**config.mk**
```make
export PLATFORM = ihp-sg13g2
export DESIGN_NAME = wb_master_bridge
export DESIGN_NICKNAME = d
export VERILOG_FILES = /design/src/rtl/wb_master_bridge.sv
export SDC_FILE = /design/constraint.sdc
export NUM_CORES = 1
export LEC_CHECK = 0
export ABC_AREA = 1
export BUFFER_PORTS_ARGS = -buffer_cell sg13g2_buf_2
export CAP_MARGIN = 20
export CELL_PAD_IN_SITES_DETAIL_PLACEMENT = 1
export CELL_PAD_IN_SITES_GLOBAL_PLACEMENT = 1
export CORE_MARGIN = 25
export CORE_UTILIZATION = 33
export DETAILED_ROUTE_END_ITERATION = 16
export PLACE_DENSITY_LB_ADDON = 0.1
export SYNTH_ARGS = -nofsm -noshare
export SYNTH_HDL_FRONTEND = slang
export SYNTH_SLANG_ARGS = --single-unit
```
**constraint.sdc**
```tcl
create_clock -name clk -period 2.6 [get_ports clk]
set_input_delay 0 -clock clk [delete_from_list [all_inputs] [get_ports clk]]
set_output_delay 0 -clock clk [all_outputs]
set_load 0.01 [all_outputs]
```
**src/rtl/wb_master_bridge.sv**
```systemverilog
// Bridges a single-request core load/store port to a classic Wishbone master
// interface. A watchdog turns a missing ack into an error response.
module wb_master_bridge #(
  parameter int unsigned AW      = 32,
  parameter int unsigned DW      = 32,
  parameter int unsigned TIMEOUT = 16
) (
  input  logic            clk,
  input  logic            reset,
  input  logic            req_valid,
  output logic            req_ready,
  input  logic            req_we,
  input  logic [AW-1:0]   req_addr,
  input  logic [DW-1:0]   req_wdata,
  input  logic [DW/8-1:0] req_sel,
  output logic            rsp_valid,
  output logic [DW-1:0]   rsp_rdata,
  output logic            rsp_err,
  output logic            cyc_o,
  output logic            stb_o,
  output logic            we_o,
  output logic [AW-1:0]   adr_o,
  output logic [DW-1:0]   dat_o,
  output logic [DW/8-1:0] sel_o,
  input  logic [DW-1:0]   dat_i,
  input  logic            ack_i,
  input  logic            err_i
);

  localparam int unsigned SW = DW / 8;

  typedef enum logic [1:0] {IDLE, BUS, RESP} state_t;

  state_t          state_q, state_d;
  logic [7:0]      cnt_q, cnt_d;
  logic            ready_q, ready_d;
  logic            rsp_valid_q, rsp_valid_d;
  logic [DW-1:0]   rsp_rdata_q, rsp_rdata_d;
  logic            rsp_err_q, rsp_err_d;
  logic            cyc_q, cyc_d;
  logic            stb_q, stb_d;
  logic            we_q, we_d;
  logic [AW-1:0]   adr_q, adr_d;
  logic [DW-1:0]   dat_q, dat_d;
  logic [SW-1:0]   sel_q, sel_d;

  always_comb begin
    state_d     = state_q;
    cnt_d       = cnt_q;
    ready_d     = ready_q;
    rsp_valid_d = 1'b0;
    rsp_rdata_d = rsp_rdata_q;
    rsp_err_d   = rsp_err_q;
    cyc_d       = cyc_q;
    stb_d       = stb_q;
    we_d        = we_q;
    adr_d       = adr_q;
    dat_d       = dat_q;
    sel_d       = sel_q;
    unique case (state_q)
      IDLE: begin
        ready_d = 1'b1;
        if (req_valid) begin
          we_d    = req_we;
          adr_d   = req_addr & ~AW'(3);
          dat_d   = req_wdata;
          sel_d   = req_sel;
          cyc_d   = 1'b1;
          stb_d   = 1'b1;
          ready_d = 1'b0;
          cnt_d   = '0;
          state_d = BUS;
        end
      end
      BUS: begin
        if (err_i || ack_i || (cnt_q == 8'(TIMEOUT - 1))) begin
          cyc_d       = 1'b0;
          stb_d       = 1'b0;
          we_d        = 1'b0;
          rsp_valid_d = 1'b1;
          state_d     = RESP;
          // Error and timeout share one exit; err outranks a simultaneous ack.
          if (err_i || !ack_i) begin
            rsp_err_d   = 1'b1;
            rsp_rdata_d = '0;
          end else begin
            rsp_err_d   = 1'b0;
            rsp_rdata_d = we_q ? '0 : dat_i;
          end
        end else begin
          cnt_d = cnt_q + 8'd1;
        end
      end
      RESP: begin
        ready_d = 1'b1;
        state_d = IDLE;
      end
      default: state_d = IDLE;
    endcase
  end

  always_ff @(posedge clk or posedge reset) begin
    if (reset) begin
      state_q     <= IDLE;
      cnt_q       <= '0;
      ready_q     <= 1'b1;
      rsp_valid_q <= 1'b0;
      rsp_rdata_q <= '0;
      rsp_err_q   <= 1'b0;
      cyc_q       <= 1'b0;
      stb_q       <= 1'b0;
      we_q        <= 1'b0;
      adr_q       <= '0;
      dat_q       <= '0;
      sel_q       <= '0;
    end else begin
      state_q     <= state_d;
      cnt_q       <= cnt_d;
      ready_q     <= ready_d;
      rsp_valid_q <= rsp_valid_d;
      rsp_rdata_q <= rsp_rdata_d;
      rsp_err_q   <= rsp_err_d;
      cyc_q       <= cyc_d;
      stb_q       <= stb_d;
      we_q        <= we_d;
      adr_q       <= adr_d;
      dat_q       <= dat_d;
      sel_q       <= sel_d;
    end
  end

  assign req_ready = ready_q;
  assign rsp_valid = rsp_valid_q;
  assign rsp_rdata = rsp_rdata_q;
  assign rsp_err   = rsp_err_q;
  assign cyc_o     = cyc_q;
  assign stb_o     = stb_q;
  assign we_o      = we_q;
  assign adr_o     = adr_q;
  assign dat_o     = dat_q;
  assign sel_o     = sel_q;

endmodule

```
Word level (Yosys, flattened, before mapping)
Cells that the tools add are included.
{"block": "totals", "regBits": 113, "input_bits": 106, "output_inout_bits": 106, "word_cells": 48}
{"block": "op_classes", "add_sub_neg": 1, "eq_ne": 6, "muxes": 18, "reduce_logical": 12}
{"op": "$mux 32", "n": 2}
{"op": "$mux 8", "n": 2}
{"op": "$pmux 8 s2", "n": 1}
{"op": "$add 8x1->8 const B", "n": 1}
{"op": "$eq 8x4->1 const B", "n": 1}
{"op": "$mux 1", "n": 7}
{"op": "$ne 2x2->1 const B", "n": 3}
{"op": "$pmux 1 s2", "n": 3}
{"op": "$reduce_and 2->1", "n": 3}
{"op": "$reduce_and 3->1", "n": 2}
{"op": "$mux 2", "n": 2}
{"op": "$pmux 2 s2", "n": 1}
{"op": "$reduce_bool 2->1", "n": 2}
{"op": "$logic_or 1x1->1", "n": 3}
{"op": "$eq 2x1->1 const B", "n": 1}
{"op": "$eq 2x2->1 const B", "n": 1}
{"op": "$logic_not 2->1", "n": 1}
{"op": "$logic_not 1->1", "n": 1}

Longest topological paths before layout
Gate-level depths: netlist (run 1).
{"block": "logic_depth", "word_depth": 4, "ltp_mapped": 10}

Worst setup path before layout (run 1)
Ideal clock, no wire load.
{"block": "synth_timing", "path_type": "reg-to-reg", "startpoint": "register cnt_q[2]", "endpoint": "register stb_q (netlist: stb_o)", "setup_time_ns": 0.119, "arrival_time_ns": 0.784, "required_time_ns": 2.481, "slack_ns": 1.697, "path_stages_with_launch": 9, "synth_period_minus_slack_ns": 0.903, "path_cell_list": "dfrbpq_1 nand2_2 nor2_2 nand2_2 nand2_1 nand2_1 buf_4 buf_4 a21o_1"}
{"block": "synth_between", "elab_chain_cells": 4}
{"element": "start: declaration", "line": "35", "text": "logic [7:0] cnt_q, cnt_d;"}
{"element": "start signal: assignment", "line": "118", "text": "cnt_q <= cnt_d;"}
{"element": "$eq 8x4->1", "line": "76", "text": "if (err_i || ack_i || (cnt_q == 8'(TIMEOUT - 1))) begin"}
{"element": "$logic_or 1x1->1", "line": "76"}
{"element": "$ne 2x2->1 (no source line)"}
{"element": "$reduce_and 3->1 (no source line)"}
{"element": "end signal: assignment", "line": "124", "text": "stb_q <= stb_d;"}
{"element": "end: declaration", "line": "41", "text": "logic stb_q, stb_d;"}
Every way passes these cells.
A chain may end at the register's enable or synchronous reset.

Final worst setup path (run 1)
{"block": "layout_timing", "startpoint": "register state_q[0]", "endpoint": "register adr_q[17] (netlist: adr_o[17])"}
{"block": "layout_between", "elab_chain_cells": 2}
{"element": "start: declaration", "line": "34", "text": "state_t state_q, state_d;"}
{"element": "start signal: assignment", "line": "117", "text": "state_q <= state_d;"}
{"element": "$logic_not 2->1", "line": "60", "text": "unique case (state_q)"}
{"element": "$reduce_and 2->1 (no source line)"}
{"element": "end signal: assignment", "line": "126", "text": "adr_q <= adr_d;"}
{"element": "end: declaration", "line": "43", "text": "logic [AW-1:0] adr_q, adr_d;"}
Every way passes these cells.

==> results_tabular.tex, run 1 <==
\begin{tabular}{lr}
\hline
Metric & Value \\
\hline
\multicolumn{2}{l}{\textbf{Die}} \\
Initial cell density of the core & 0.341 \\
Overall die area & about 44,000 sq um \\
\# rows & 41 \\
Core footprint & roughly 25,000 sq um \\
Width of the die & around 210 um \\
TAP cells & 0 \\
Die height & 209 um \\
Number of top-level pins & between 200 and 250 \\
\multicolumn{2}{l}{\textbf{Power}} \\
Clock Power Share & 0.365 \\
Switching part of the total power & 0.211 \\
Share of power burned in registers & 0.459 \\
Switching Power & about 1.5 mW \\
Internal power of the cells & 5.53 mW \\
Combinational share of power & 0.177 \\
Leakage & $\sim$750 nW \\
Ratio of total power to cell area & approximately 520 nW/um\^{}2 \\
Peak ir drop on the vdd network & 0.00473 V \\
\multicolumn{2}{l}{\textbf{Final layout}} \\
Final standard cell area without fillers & around 14,000 sq um \\
Share of the core filled with cells & 0.552 \\
Most common cell after layout, fill and taps aside & sg13g2\_buf\_2 \\
Register area & about 5500 sq um \\
Post-layout net count & 863 \\
Number of fillers in the final layout & 1,504 \\
Inserted Diodes & 0 \\
Relative area change from synthesis to final layout & 62.1\% \\
Area of the multi-input gates & between 2000 and 2500 sq um \\
Commonest cells after routing, fill and taps aside & 207 x sg13g2\_buf\_2, 113 x sg13g2\_dfrbpq\_1, 104 x sg13g2\_dlygate4sd3\_1, 77 x sg13g2\_nand2\_1, 66 x sg13g2\_mux2\_1 \\
Ratio of cells with drive above 1 in the final layout & 0.347 \\
\multicolumn{2}{l}{\textbf{Worst setup path}} \\
CP dominant cell by count & sg13g2\_buf\_1 \\
Largest delay contributor family on the critical path & buffers and inverters \\
Critical path's largest stage delay & roughly 0.26 ns \\
Crit path launch type & register \\
Arrival time worst endpoint & between 1.5 and 2 ns \\
Required arrival time at the worst endpoint & $\sim$2.8 ns \\
Max Fanout on Critical Path & 8 \\
Number of buffer and inverter stages on the critical path & 4 \\
Worst Path Class, Setup & register to register \\
CP Capture Type & register \\
Cells along the critical path & inv\_4 > and3\_1 > buf\_1 > buf\_1 > buf\_1 > mux2\_1 \\
Cell with the largest stage delay on the worst path & sg13g2\_and3\_1 \\
\multicolumn{2}{l}{\textbf{Hold path}} \\
Worst Hold Class & input pin to register \\
\multicolumn{2}{l}{\textbf{Detailed routing}} \\
DRC violations left & 0 \\
Vias & just over 4,000 \\
Routed wire length per instance & $\sim$33 um \\
ANT nets after route & 0 \\
DR pass1 iterations & 4 \\
Via density & around 5.3 \\
Total wirelength of the detailed-routed design & between 20,000 and 30,000 um \\
Initial detailed-routing violation count & about 140 \\
\multicolumn{2}{l}{\textbf{Clock network}} \\
Clk slew on worst S/H paths & approximately 0.03 ns \\
Setup Buffers After CTS & 0 \\
Post-CTS resize count & 0 \\
Post-CTS Hold Buffers & $\sim$100 \\
Clock tree buffer depth & 3 \\
Clock insertion delay at the later pin of the skew report & $\sim$0.37 ns \\
Clock tree root driver cell & sg13g2\_buf\_8 \\
H-Tree Depth & 5 \\
TritonCTS buffer count & between 40 and 50 \\
Clock tree sinks & $\sim$110 \\
TritonCTS clock tree & done \\
\multicolumn{2}{l}{\textbf{Synth}} \\
Area leader, netlist & sg13g2\_dfrbpq\_1 \\
Post-synthesis instance area & roughly 8400 sq um \\
Flop and latch count out of synthesis & about 110 \\
Distinct cell type count after synthesis & 25 \\
Number of standard cells after synthesis & 372 \\
Top cell type's share of synthesized area & 0.660 \\
Top area cells in the synthesized netlist & sg13g2\_dfrbpq\_1 66\%, sg13g2\_mux2\_1 14\%, sg13g2\_nand2\_1 6.7\% \\
Mean Syn Cell Area & around 23 sq um \\
Number of warnings printed during yosys synthesis & 1 \\
Sequential element share of the synthesized area & 0.660 \\
\multicolumn{2}{l}{\textbf{STA}} \\
Final Skew & 0.00956 ns \\
Post-route clock period utilization & 0.584 \\
Max Clock Freq & approximately 0.66 GHz \\
Max-fanout violation count & 1 \\
Actual slew at the worst max-slew pin & 0.295 ns \\
Worst hold-check slack & approximately 0.023 ns \\
Number of max-slew violations in the final report & 0 \\
Count of endpoints failing setup in the final report & 0 \\
Final Hold Viols & 0 \\
Setup TNS & 0 ns \\
Unrepaired setup endpoints after global routing & false \\
Final critical delay including setup and external delays & around 1.5 ns \\
Relative slew slack & 0.882 \\
\multicolumn{2}{l}{\textbf{Global routing}} \\
Global-route wire length before repair & about 37,000 um \\
Total GRT Usage & 0.0762 \\
GRT Residual Overflow & 0 \\
Initial antenna violation count & 0 \\
Number of global-route vias before repair & 4,669 \\
Pin count of the biggest net entering global routing & 17 \\
\multicolumn{2}{l}{\textbf{Run}} \\
Maxcap violations & 0 \\
\multicolumn{2}{l}{\textbf{Run status}} \\
Run status & finished with violations \\
Failing checks & max-fanout violations \\
\multicolumn{2}{l}{\textbf{Placement}} \\
Final weighted congestion of routability-driven global placement & approximately 0.58 \\
Number of buffer cells added on primary ports & roughly 210 \\
Post-place instance area & 10,300 sq um \\
HPWL after DPL & roughly 18,000 um \\
\hline
\end{tabular}
==> state kept, by name, indices dropped and copies added (netlist names) <==
| name | count |
|---|---|
| dat_o | 32 |
| rsp_rdata | 32 |
| adr_o | 30 |
| cnt_q | 8 |
| sel_o | 4 |
| state_q | 2 |
| req_ready | 1 |
| rsp_err | 1 |
| rsp_valid | 1 |
| stb_o | 1 |
| we_o | 1 |
==> cell type report <==
type,instances,share of cell area
Inverter,19,0.00841
Sequential cell,113,0.407
Tie cell,2,0.00107
Timing Repair Buffer,356,0.287
Clock inverter,15,0.00600
Multi-Input combinational cell,216,0.180
Clock buffer,49,0.111
==> cell usage after synthesis, drive strengths merged <==
library cell,n
o21ai,41
and3,1
tielo,1
nand2,81
mux2,66
dfrbpq,113
nor2,4
nand3b,1
nor2b,2
inv,19
nand4,2
nand3,9
buf,23
a21oi,6
nor3,1
a21o,1
and2,1
==> metal layers <==
layer	vias up	wire, um	part of all wire	track usage
Metal1	2121	-	-	-
Metal2	1969	13700	0.54	0.185
Metal3	6	11500	0.45	0.126
Metal4	0	86	0.0034	0
Metal5	-	0	0	0
==> worst reg2reg max path, delay by kind of cell, from the launching register on <==
family | cells | stage delay, ns
buffers and inverters | 4 | 0.73
and+or+nand+nor | 1 | 0.26
muxes | 1 | 0.22
DFF | 1 | 0.19
==> worst paths after layout <==
kind | start | endpoint | slack [ns] | cells past startpoint
worst max-delay path | state_q[0] | adr_o[17] | 1.08 | 6
worst min-delay path | ack_i | state_q[1] | 0.02 | 5
worst max register to register | state_q[0] | adr_o[17] | 1.08 | 6
worst min register to register | rsp_rdata[7] | rsp_rdata[7] | 0.29 | 2
max in group asynchronous | reset | dat_o[18] | 1.50 | 6
min in group asynchronous | reset | adr_o[11] | 0.33 | 3
==> power groups by stage <==
stage / Clock, mW / Combinational (mW) / Sequential [mW]
floorplan: 0 / 0.466 / 3.31
global placement: 0 / 1.13 / 3.21
detailed placement: 0 / 1.13 / 3.22
CTS: 2.59 / 1.24 / 3.21
global route: 2.69 / 1.35 / 3.26
finish: 2.55 / 1.24 / 3.21
==> stage by stage <==
step	instances	setup slack (ns)	total power [mW]
final	770	1.08	7.01
after global routing	770	0.959	7.30
after CTS	770	1.08	7.04
after detailed placement	602	1.10	4.36
after global placement	602	1.11	4.34
after floorplan	373	0.453	3.77
==> kinds of logic (layout without fill, tap and decap cells) <==
| group | after synthesis | after routing | share of synthesized area |
|---|---|---|---|
| AO/OA/AOI/OAI | 48 | 48 | 0.0523 |
| buffers and inverters | 42 | 439 | 0.0478 |
| flip-flops | 113 | 113 | 0.660 |
| multiplexers | 66 | 66 | 0.143 |
| other | 1 | 2 | 0.000865 |
| AND/OR/NAND/NOR | 102 | 102 | 0.0963 |
Power figures use the tool's default switching activity.
==> run 2, diff against run 1 <==
clock period = 1.2 ns   (was 2.6 ns; I/O delays follow)
==> run 2 against run 1 <==
Compared with the run above: cell count rose by 1.8%; setup slack worse by 0.96 ns; clock power is 120% higher; non-clock buffer count grew 14; the flow still finishes with violations (max-fanout violations); critical endpoint is now rsp_rdata[0]; via count grew 2.3%; clock skew shrank 0.0056 ns; global-route usage hardly changed; sequential share of layout area decreased by 0.69 points.
==> results_tabular.tex, run 2 (synthesized netlist as in run 1, its figures left out) <==
\begin{tabular}{lr}
\hline
Metric & Value \\
\hline
\multicolumn{2}{l}{\textbf{Run status}} \\
Run status & finished with violations \\
Failing checks & max-fanout violations \\
\multicolumn{2}{l}{\textbf{STA}} \\
Count of endpoints failing setup in the final report & 0 (unchanged) \\
Post-route clock period utilization & 0.897 (+0.312) \\
Worst hold-check slack & 0.0329 ns (+0.0102 ns) \\
Number of max-slew violations in the final report & 0 (unchanged) \\
Final critical delay including setup and external delays & 1.08 ns (-0.443 ns) \\
Max Clock Freq & 0.929 GHz (+41\%) \\
Relative slew slack & 0.900 (+0.0171) \\
Final Skew & 0.00401 ns (-0.00555 ns) \\
Setup TNS & 0 ns (unchanged) \\
Final critical-path setup slack & 0.124 ns (-0.957 ns) \\
Final Hold Viols & 0 (unchanged) \\
Max-fanout violation count & 1 (unchanged) \\
Unrepaired setup endpoints after global routing & false \\
Actual slew at the worst max-slew pin & 0.252 ns (-0.0428 ns) \\
\multicolumn{2}{l}{\textbf{Final layout}} \\
Ratio of cells with drive above 1 in the final layout & 0.370 (+0.0231) \\
Share of the core filled with cells & 0.562 (+0.00973) \\
Commonest cells after routing, fill and taps aside & 216 x sg13g2\_buf\_2, 112 x sg13g2\_dfrbpq\_1, 103 x sg13g2\_dlygate4sd3\_1, 76 x sg13g2\_nand2\_1, 66 x sg13g2\_mux2\_1 \\
Area of the multi-input gates & 2450 sq um (+0.30\%) \\
Number of fillers in the final layout & 1,493 (-0.73\%) \\
Inserted Diodes & 0 (unchanged) \\
Relative area change from synthesis to final layout & 65.0\% \\
Post-layout net count & 877 (+1.6\%) \\
Register area & 5540 sq um (about the same) \\
Final standard cell area without fillers & 13,800 sq um (+1.8\%) \\
Most common cell after layout, fill and taps aside & sg13g2\_buf\_2 \\
\multicolumn{2}{l}{\textbf{Placement}} \\
HPWL after DPL & 18,200 um (+4.1\%) \\
Number of buffer cells added on primary ports & 207 (unchanged) \\
Final weighted congestion of routability-driven global placement & 0.590 (+1.3\%) \\
Post-place instance area & 10,600 sq um (+2.4\%) \\
Post-placement setup slack & 0.00393 ns (-1.10 ns) \\
\multicolumn{2}{l}{\textbf{Clock network}} \\
Clock tree buffer depth & 3 (unchanged) \\
Clock insertion delay at the later pin of the skew report & 0.37 ns (about the same) \\
Clock tree root driver cell & sg13g2\_buf\_8 \\
TritonCTS buffer count & 49 (unchanged) \\
Clk slew on worst S/H paths & 0.03 ns (about the same) \\
H-Tree Depth & 5 (unchanged) \\
TritonCTS clock tree & done \\
Clock tree sinks & 113 (unchanged) \\
\multicolumn{2}{l}{\textbf{Die}} \\
Overall die area & 43,900 sq um (unchanged) \\
Initial cell density of the core & 0.341 (unchanged) \\
Number of top-level pins & 212 (unchanged) \\
Die height & 209 um (unchanged) \\
Core footprint & 24,600 sq um (unchanged) \\
TAP cells & 0 (unchanged) \\
\# rows & 41 (unchanged) \\
Width of the die & 209 um (unchanged) \\
\multicolumn{2}{l}{\textbf{Power}} \\
Peak ir drop on the vdd network & 0.0163 V (+250\%) \\
Leakage & 745 nW (-1.3\%) \\
Ratio of total power to cell area & 1110 nW/um\^{}2 (+110\%) \\
\multicolumn{2}{l}{\textbf{Worst setup path}} \\
Crit path launch type & register \\
Number of buffer and inverter stages on the critical path & 4 (unchanged) \\
Critical path's largest stage delay & 0.20 ns (-0.06 ns) \\
CP Capture Type & register \\
Max Fanout on Critical Path & 8 (unchanged) \\
Arrival time worst endpoint & 1.30 ns (-0.46 ns) \\
Largest delay contributor family on the critical path & buffers and inverters \\
Required arrival time at the worst endpoint & 1.43 ns (-1.41 ns) \\
Cell with the largest stage delay on the worst path & sg13g2\_dfrbpq\_1 \\
Worst Path Class, Setup & register to register \\
Cells along the critical path & inv\_2 > nand2\_1 > nor2\_2 > nand2\_2 > nand2\_1 > nand2\_2 > buf\_4 > buf\_4 > buf\_2 > o21ai\_1 \\
\multicolumn{2}{l}{\textbf{Global routing}} \\
Total GRT Usage & 0.0767 (+0.000455) \\
GRT Residual Overflow & 0 (unchanged) \\
Pin count of the biggest net entering global routing & 17 (unchanged) \\
Global-route wire length before repair & 37,500 um (+0.95\%) \\
Initial antenna violation count & 0 (unchanged) \\
Number of global-route vias before repair & 4,777 (+2.3\%) \\
\multicolumn{2}{l}{\textbf{Detailed routing}} \\
Initial detailed-routing violation count & 185 (+34\%) \\
Via density & 5.35 (+0.52\%) \\
Routed wire length per instance & 32.3 um (-1.4\%) \\
Total wirelength of the detailed-routed design & 25,300 um (+0.39\%) \\
Vias & 4,192 (+2.3\%) \\
DR pass1 iterations & 6 (+2) \\
ANT nets after route & 0 (unchanged) \\
DRC violations left & 0 (unchanged) \\
\multicolumn{2}{l}{\textbf{Hold path}} \\
Worst Hold Class & input pin to register \\
\multicolumn{2}{l}{\textbf{Run}} \\
Maxcap violations & 0 (unchanged) \\
\hline
\end{tabular}
==> run 2: timing repair <==
action	4_1_cts	5_1_grt
resized for setup	1	4
endpoints found under the setup margin	1	24
setup buffers	0	0
hold buffers	103	0
hold endpoints to repair	105	0
pin swaps	0	1
==> run 2: layout make-up <==
type,count,area share
sequential,113,0.400
clock inverter,15,0.00590
inverter,19,0.00839
multi-input combinational,216,0.177
clock buffer,49,0.109
tie,2,0.00105
timing repair buffer,370,0.299
==> run 2: final timing paths <==
check	startpoint	end	slack, ns	cells after the start
max in group asynchronous	reset	sel_o[0]	0.45	6
setup / recovery	cnt_q[5]	rsp_rdata[0]	0.12	10
hold / removal	req_valid	dat_o[12]	0.03	3
min in group asynchronous	reset	stb_o	0.25	3
hold reg to reg	rsp_rdata[25]	rsp_rdata[25]	0.29	2
setup reg to reg	cnt_q[5]	rsp_rdata[0]	0.12	10
==> run 2: worst reg2reg max path: cells and delay by family, from the launching register on <==
kind                   cells  stage delay, ns
buffers and inverters      4            0.34
and+or+nand+nor            5            0.30
DFF                        1            0.20
AOI/OAI and AO/OA          1            0.10
==> run 2: layer usage <==
layer | GRT usage | wire (um)
Metal5 | 0 | 0
Metal2 | 0.181 | 13100
Metal3 | 0.130 | 12000
Metal4 | 0.000294 | 177
==> run 2: report_power, final <==
group | switching (mW) | total, mW | internal, mW
combinational | 1.29 | 2.80 | 1.51
clock | 1.56 | 5.54 | 3.98
sequential | 0.399 | 6.98 | 6.58
total | 3.25 | 15.3 | 12.1
==> run 2: through the flow <==
step                instances  total power [mW]
CTS                       784              15.4
finish                    784              15.3
global placement          616              9.51
floorplan                 373              8.15
detailed placement        617              9.56
global route              784              15.9
==> run 3, diff against run 2 <==
CTS_BUF_LIST = sg13g2_buf_8   (was unset)
==> run 3 against run 2 <==
Compared with the run above: the flow still finishes with violations (max-fanout violations); via count grew 0.21%; maximum frequency shrank 0.45%; sequential power is essentially flat; flip-flop and latch count is the same; core utilization shrank 1.4 points; design area shrank 2.5%; clock power shrank 21%; cell count is the same; non-clock buffer count is the same; sequential share of layout area grew 1.0 points; die area is the same.
==> results_tabular.tex, run 3 (synthesized netlist as in run 1, its figures left out) <==
\begin{tabular}{lr}
\hline
Metric & Value \\
\hline
\multicolumn{2}{l}{\textbf{Run status}} \\
Run status & finished with violations \\
Failing checks & max-fanout violations \\
\multicolumn{2}{l}{\textbf{STA}} \\
Actual slew at the worst max-slew pin & 0.252 ns (+0.000505 ns) \\
Number of max-slew violations in the final report & 0 (unchanged) \\
Final Hold Viols & 0 (unchanged) \\
Relative slew slack & 0.899 (about the same) \\
Final Skew & 0.00495 ns (+0.000946 ns) \\
Max Clock Freq & 0.925 GHz (-0.45\%) \\
Setup TNS & 0 ns (unchanged) \\
Max-fanout violation count & 1 (unchanged) \\
Unrepaired setup endpoints after global routing & false \\
Final critical delay including setup and external delays & 1.08 ns (+0.00488 ns) \\
Post-route clock period utilization & 0.901 (+0.00407) \\
Count of endpoints failing setup in the final report & 0 (unchanged) \\
\multicolumn{2}{l}{\textbf{Die}} \\
Number of top-level pins & 212 (unchanged) \\
Die height & 209 um (unchanged) \\
Overall die area & 43,900 sq um (unchanged) \\
Width of the die & 209 um (unchanged) \\
\# rows & 41 (unchanged) \\
Initial cell density of the core & 0.341 (unchanged) \\
TAP cells & 0 (unchanged) \\
Core footprint & 24,600 sq um (unchanged) \\
\multicolumn{2}{l}{\textbf{Power}} \\
Clock Power Share & 0.310 (-0.051) \\
Share of power burned in registers & 0.492 (+0.036) \\
Leakage & 757 nW (+1.7\%) \\
Switching part of the total power & 0.217 (+0.00523) \\
Peak ir drop on the vdd network & 0.0117 V (-28\%) \\
Ratio of total power to cell area & 1050 nW/um\^{}2 (-5.0\%) \\
Tot Pwr & 14.2 mW (-7.4\%) \\
Combinational share of power & 0.198 (+0.015) \\
Switching Power & 3.08 mW (-5.1\%) \\
Internal power of the cells & 11.1 mW (-8.0\%) \\
\multicolumn{2}{l}{\textbf{Worst setup path}} \\
Critical path's largest stage delay & 0.20 ns (about the same) \\
Cells along the critical path & inv\_2 > nand2\_1 > nor2\_2 > nand2\_2 > nand2\_1 > nand2\_2 > buf\_4 > buf\_4 > buf\_2 > o21ai\_1 \\
Max Fanout on Critical Path & 8 (unchanged) \\
Required arrival time at the worst endpoint & 1.36 ns (-0.07 ns) \\
Arrival time worst endpoint & 1.24 ns (-0.06 ns) \\
Cell with the largest stage delay on the worst path & sg13g2\_dfrbpq\_1 \\
Number of buffer and inverter stages on the critical path & 4 (unchanged) \\
Launching instance or port of the critical path & cnt\_q[5] \\
CP Capture Type & register \\
Worst Path Class, Setup & register to register \\
Crit path launch type & register \\
R2r startpoint & cnt\_q[5] \\
Largest delay contributor family on the critical path & buffers and inverters \\
\multicolumn{2}{l}{\textbf{Final layout}} \\
Post-layout net count & 877 (unchanged) \\
Most common cell after layout, fill and taps aside & sg13g2\_buf\_2 \\
Post-Layout Cell Count & 784 (unchanged) \\
Commonest cells after routing, fill and taps aside & 216 x sg13g2\_buf\_2, 112 x sg13g2\_dfrbpq\_1, 103 x sg13g2\_dlygate4sd3\_1, 76 x sg13g2\_nand2\_1, 66 x sg13g2\_mux2\_1 \\
Inserted Diodes & 0 (unchanged) \\
Share of the core filled with cells & 0.548 (-0.0141) \\
Ratio of cells with drive above 1 in the final layout & 0.370 (unchanged) \\
Relative area change from synthesis to final layout & 60.8\% \\
\multicolumn{2}{l}{\textbf{Clock network}} \\
TritonCTS clock tree & done \\
TritonCTS buffer count & 49 (unchanged) \\
Clock insertion delay at the later pin of the skew report & 0.30 ns (-0.07 ns) \\
Clk slew on worst S/H paths & 0.03 ns (about the same) \\
Clock tree buffer depth & 3 (unchanged) \\
H-Tree Depth & 5 (unchanged) \\
Clock tree root driver cell & sg13g2\_buf\_8 \\
Clock tree sinks & 113 (unchanged) \\
\multicolumn{2}{l}{\textbf{Global routing}} \\
GRT Residual Overflow & 0 (unchanged) \\
Initial antenna violation count & 0 (unchanged) \\
Number of global-route vias before repair & 4,807 (+0.63\%) \\
Global-route wire length before repair & 37,700 um (+0.77\%) \\
Total GRT Usage & 0.0771 (+0.000390) \\
Pin count of the biggest net entering global routing & 17 (unchanged) \\
\multicolumn{2}{l}{\textbf{Detailed routing}} \\
Initial detailed-routing violation count & 139 (-25\%) \\
ANT nets after route & 0 (unchanged) \\
Total wirelength of the detailed-routed design & 25,700 um (+1.3\%) \\
DRC violations left & 0 (unchanged) \\
Metal3 Routed Length & 12,000 um (-0.41\%) \\
Routed wire length per instance & 32.7 um (+1.3\%) \\
Routed length on Metal4 & 75 um (-58\%) \\
DR pass1 iterations & 4 (-2) \\
Via density & 5.36 (+0.21\%) \\
Detailed-routing wirelength on Metal2 & 13,600 um (+3.7\%) \\
Vias & 4,201 (+0.21\%) \\
\multicolumn{2}{l}{\textbf{Placement}} \\
Final weighted congestion of routability-driven global placement & 0.590 (unchanged) \\
HPWL after DPL & 18,200 um (unchanged) \\
Placed instance count & 617 (unchanged) \\
Number of buffer cells added on primary ports & 207 (unchanged) \\
\multicolumn{2}{l}{\textbf{Run}} \\
Maxcap violations & 0 (unchanged) \\
\multicolumn{2}{l}{\textbf{Hold path}} \\
Source of the worst hold timing path & req\_valid \\
Worst Hold Class & input pin to register \\
\hline
\end{tabular}
[run 3: changes by cell type in the layout (fill, tap and decap cells not counted)]
cell,before,now
sg13g2_buf_16,16,0
sg13g2_buf_8,39,55
[run 3: repair_timing]
action	in CTS	in global routing
resized for setup	1	4
endpoints found under the setup margin	1	25
setup buffers	0	0
hold buffers	103	0
hold endpoints to repair	102	0
pin swaps	0	1
[run 3: layout make-up]
cell class | instances | area [sq um]
sequential | 113 | 5540
inverter | 19 | 116
timing repair buffer | 370 | 4130
clock inverter | 15 | 81.6
fill | 1525 | 11100
multi-input combinational | 216 | 2450
clock buffer | 49 | 1160
tie | 2 | 14.5
[run 3: worst reg2reg max path, delay by kind of cell, from the launching register on]
family,cells,stage delay [ns]
AO/OA/AOI/OAI,1,0.10
buffers and inverters,4,0.34
flip-flops,1,0.20
AND/OR/NAND/NOR,5,0.29
[run 3: final timing paths]
path | endpoint | slack (ns) | cells past startpoint
hold / removal | dat_o[12] | 0.1 | 3
max in group asynchronous | adr_o[28] | 0.38 | 6
setup / recovery | rsp_rdata[0] | 0.12 | 10
setup reg to reg | rsp_rdata[0] | 0.12 | 10
hold reg to reg | rsp_rdata[25] | 0.29 | 2
min in group asynchronous | stb_o | 0.32 | 3
[run 3: metal layers]
metal | global-route usage | part of all wire
Metal2 | 0.184 | 0.53
Metal3 | 0.129 | 0.47
Metal4 | 0.000294 | 0.0029
Metal5 | 0 | 0
[run 3: power groups by stage]
stage,Sequential (mW),Clock (mW),Combinational (mW)
floorplan,7.14,0,1.01
detailed placement,6.99,0,2.57
finish,6.98,4.40,2.81
CTS,6.96,4.45,2.81
global placement,6.97,0,2.54
global route,7.06,4.68,3.05
[run 3: stage by stage]
stage	instance area [sq um]	worst slack, ns	hold slack [ns]
2_1_floorplan	8400	0.00203	0.109
3_3_place_gp	10600	0.0794	0.176
3_5_place_dp	10600	0.00393	0.182
4_1_cts	13500	0.0354	0.154
5_1_grt	13500	0.00818	0.0882
6_report	13500	0.119	0.0956
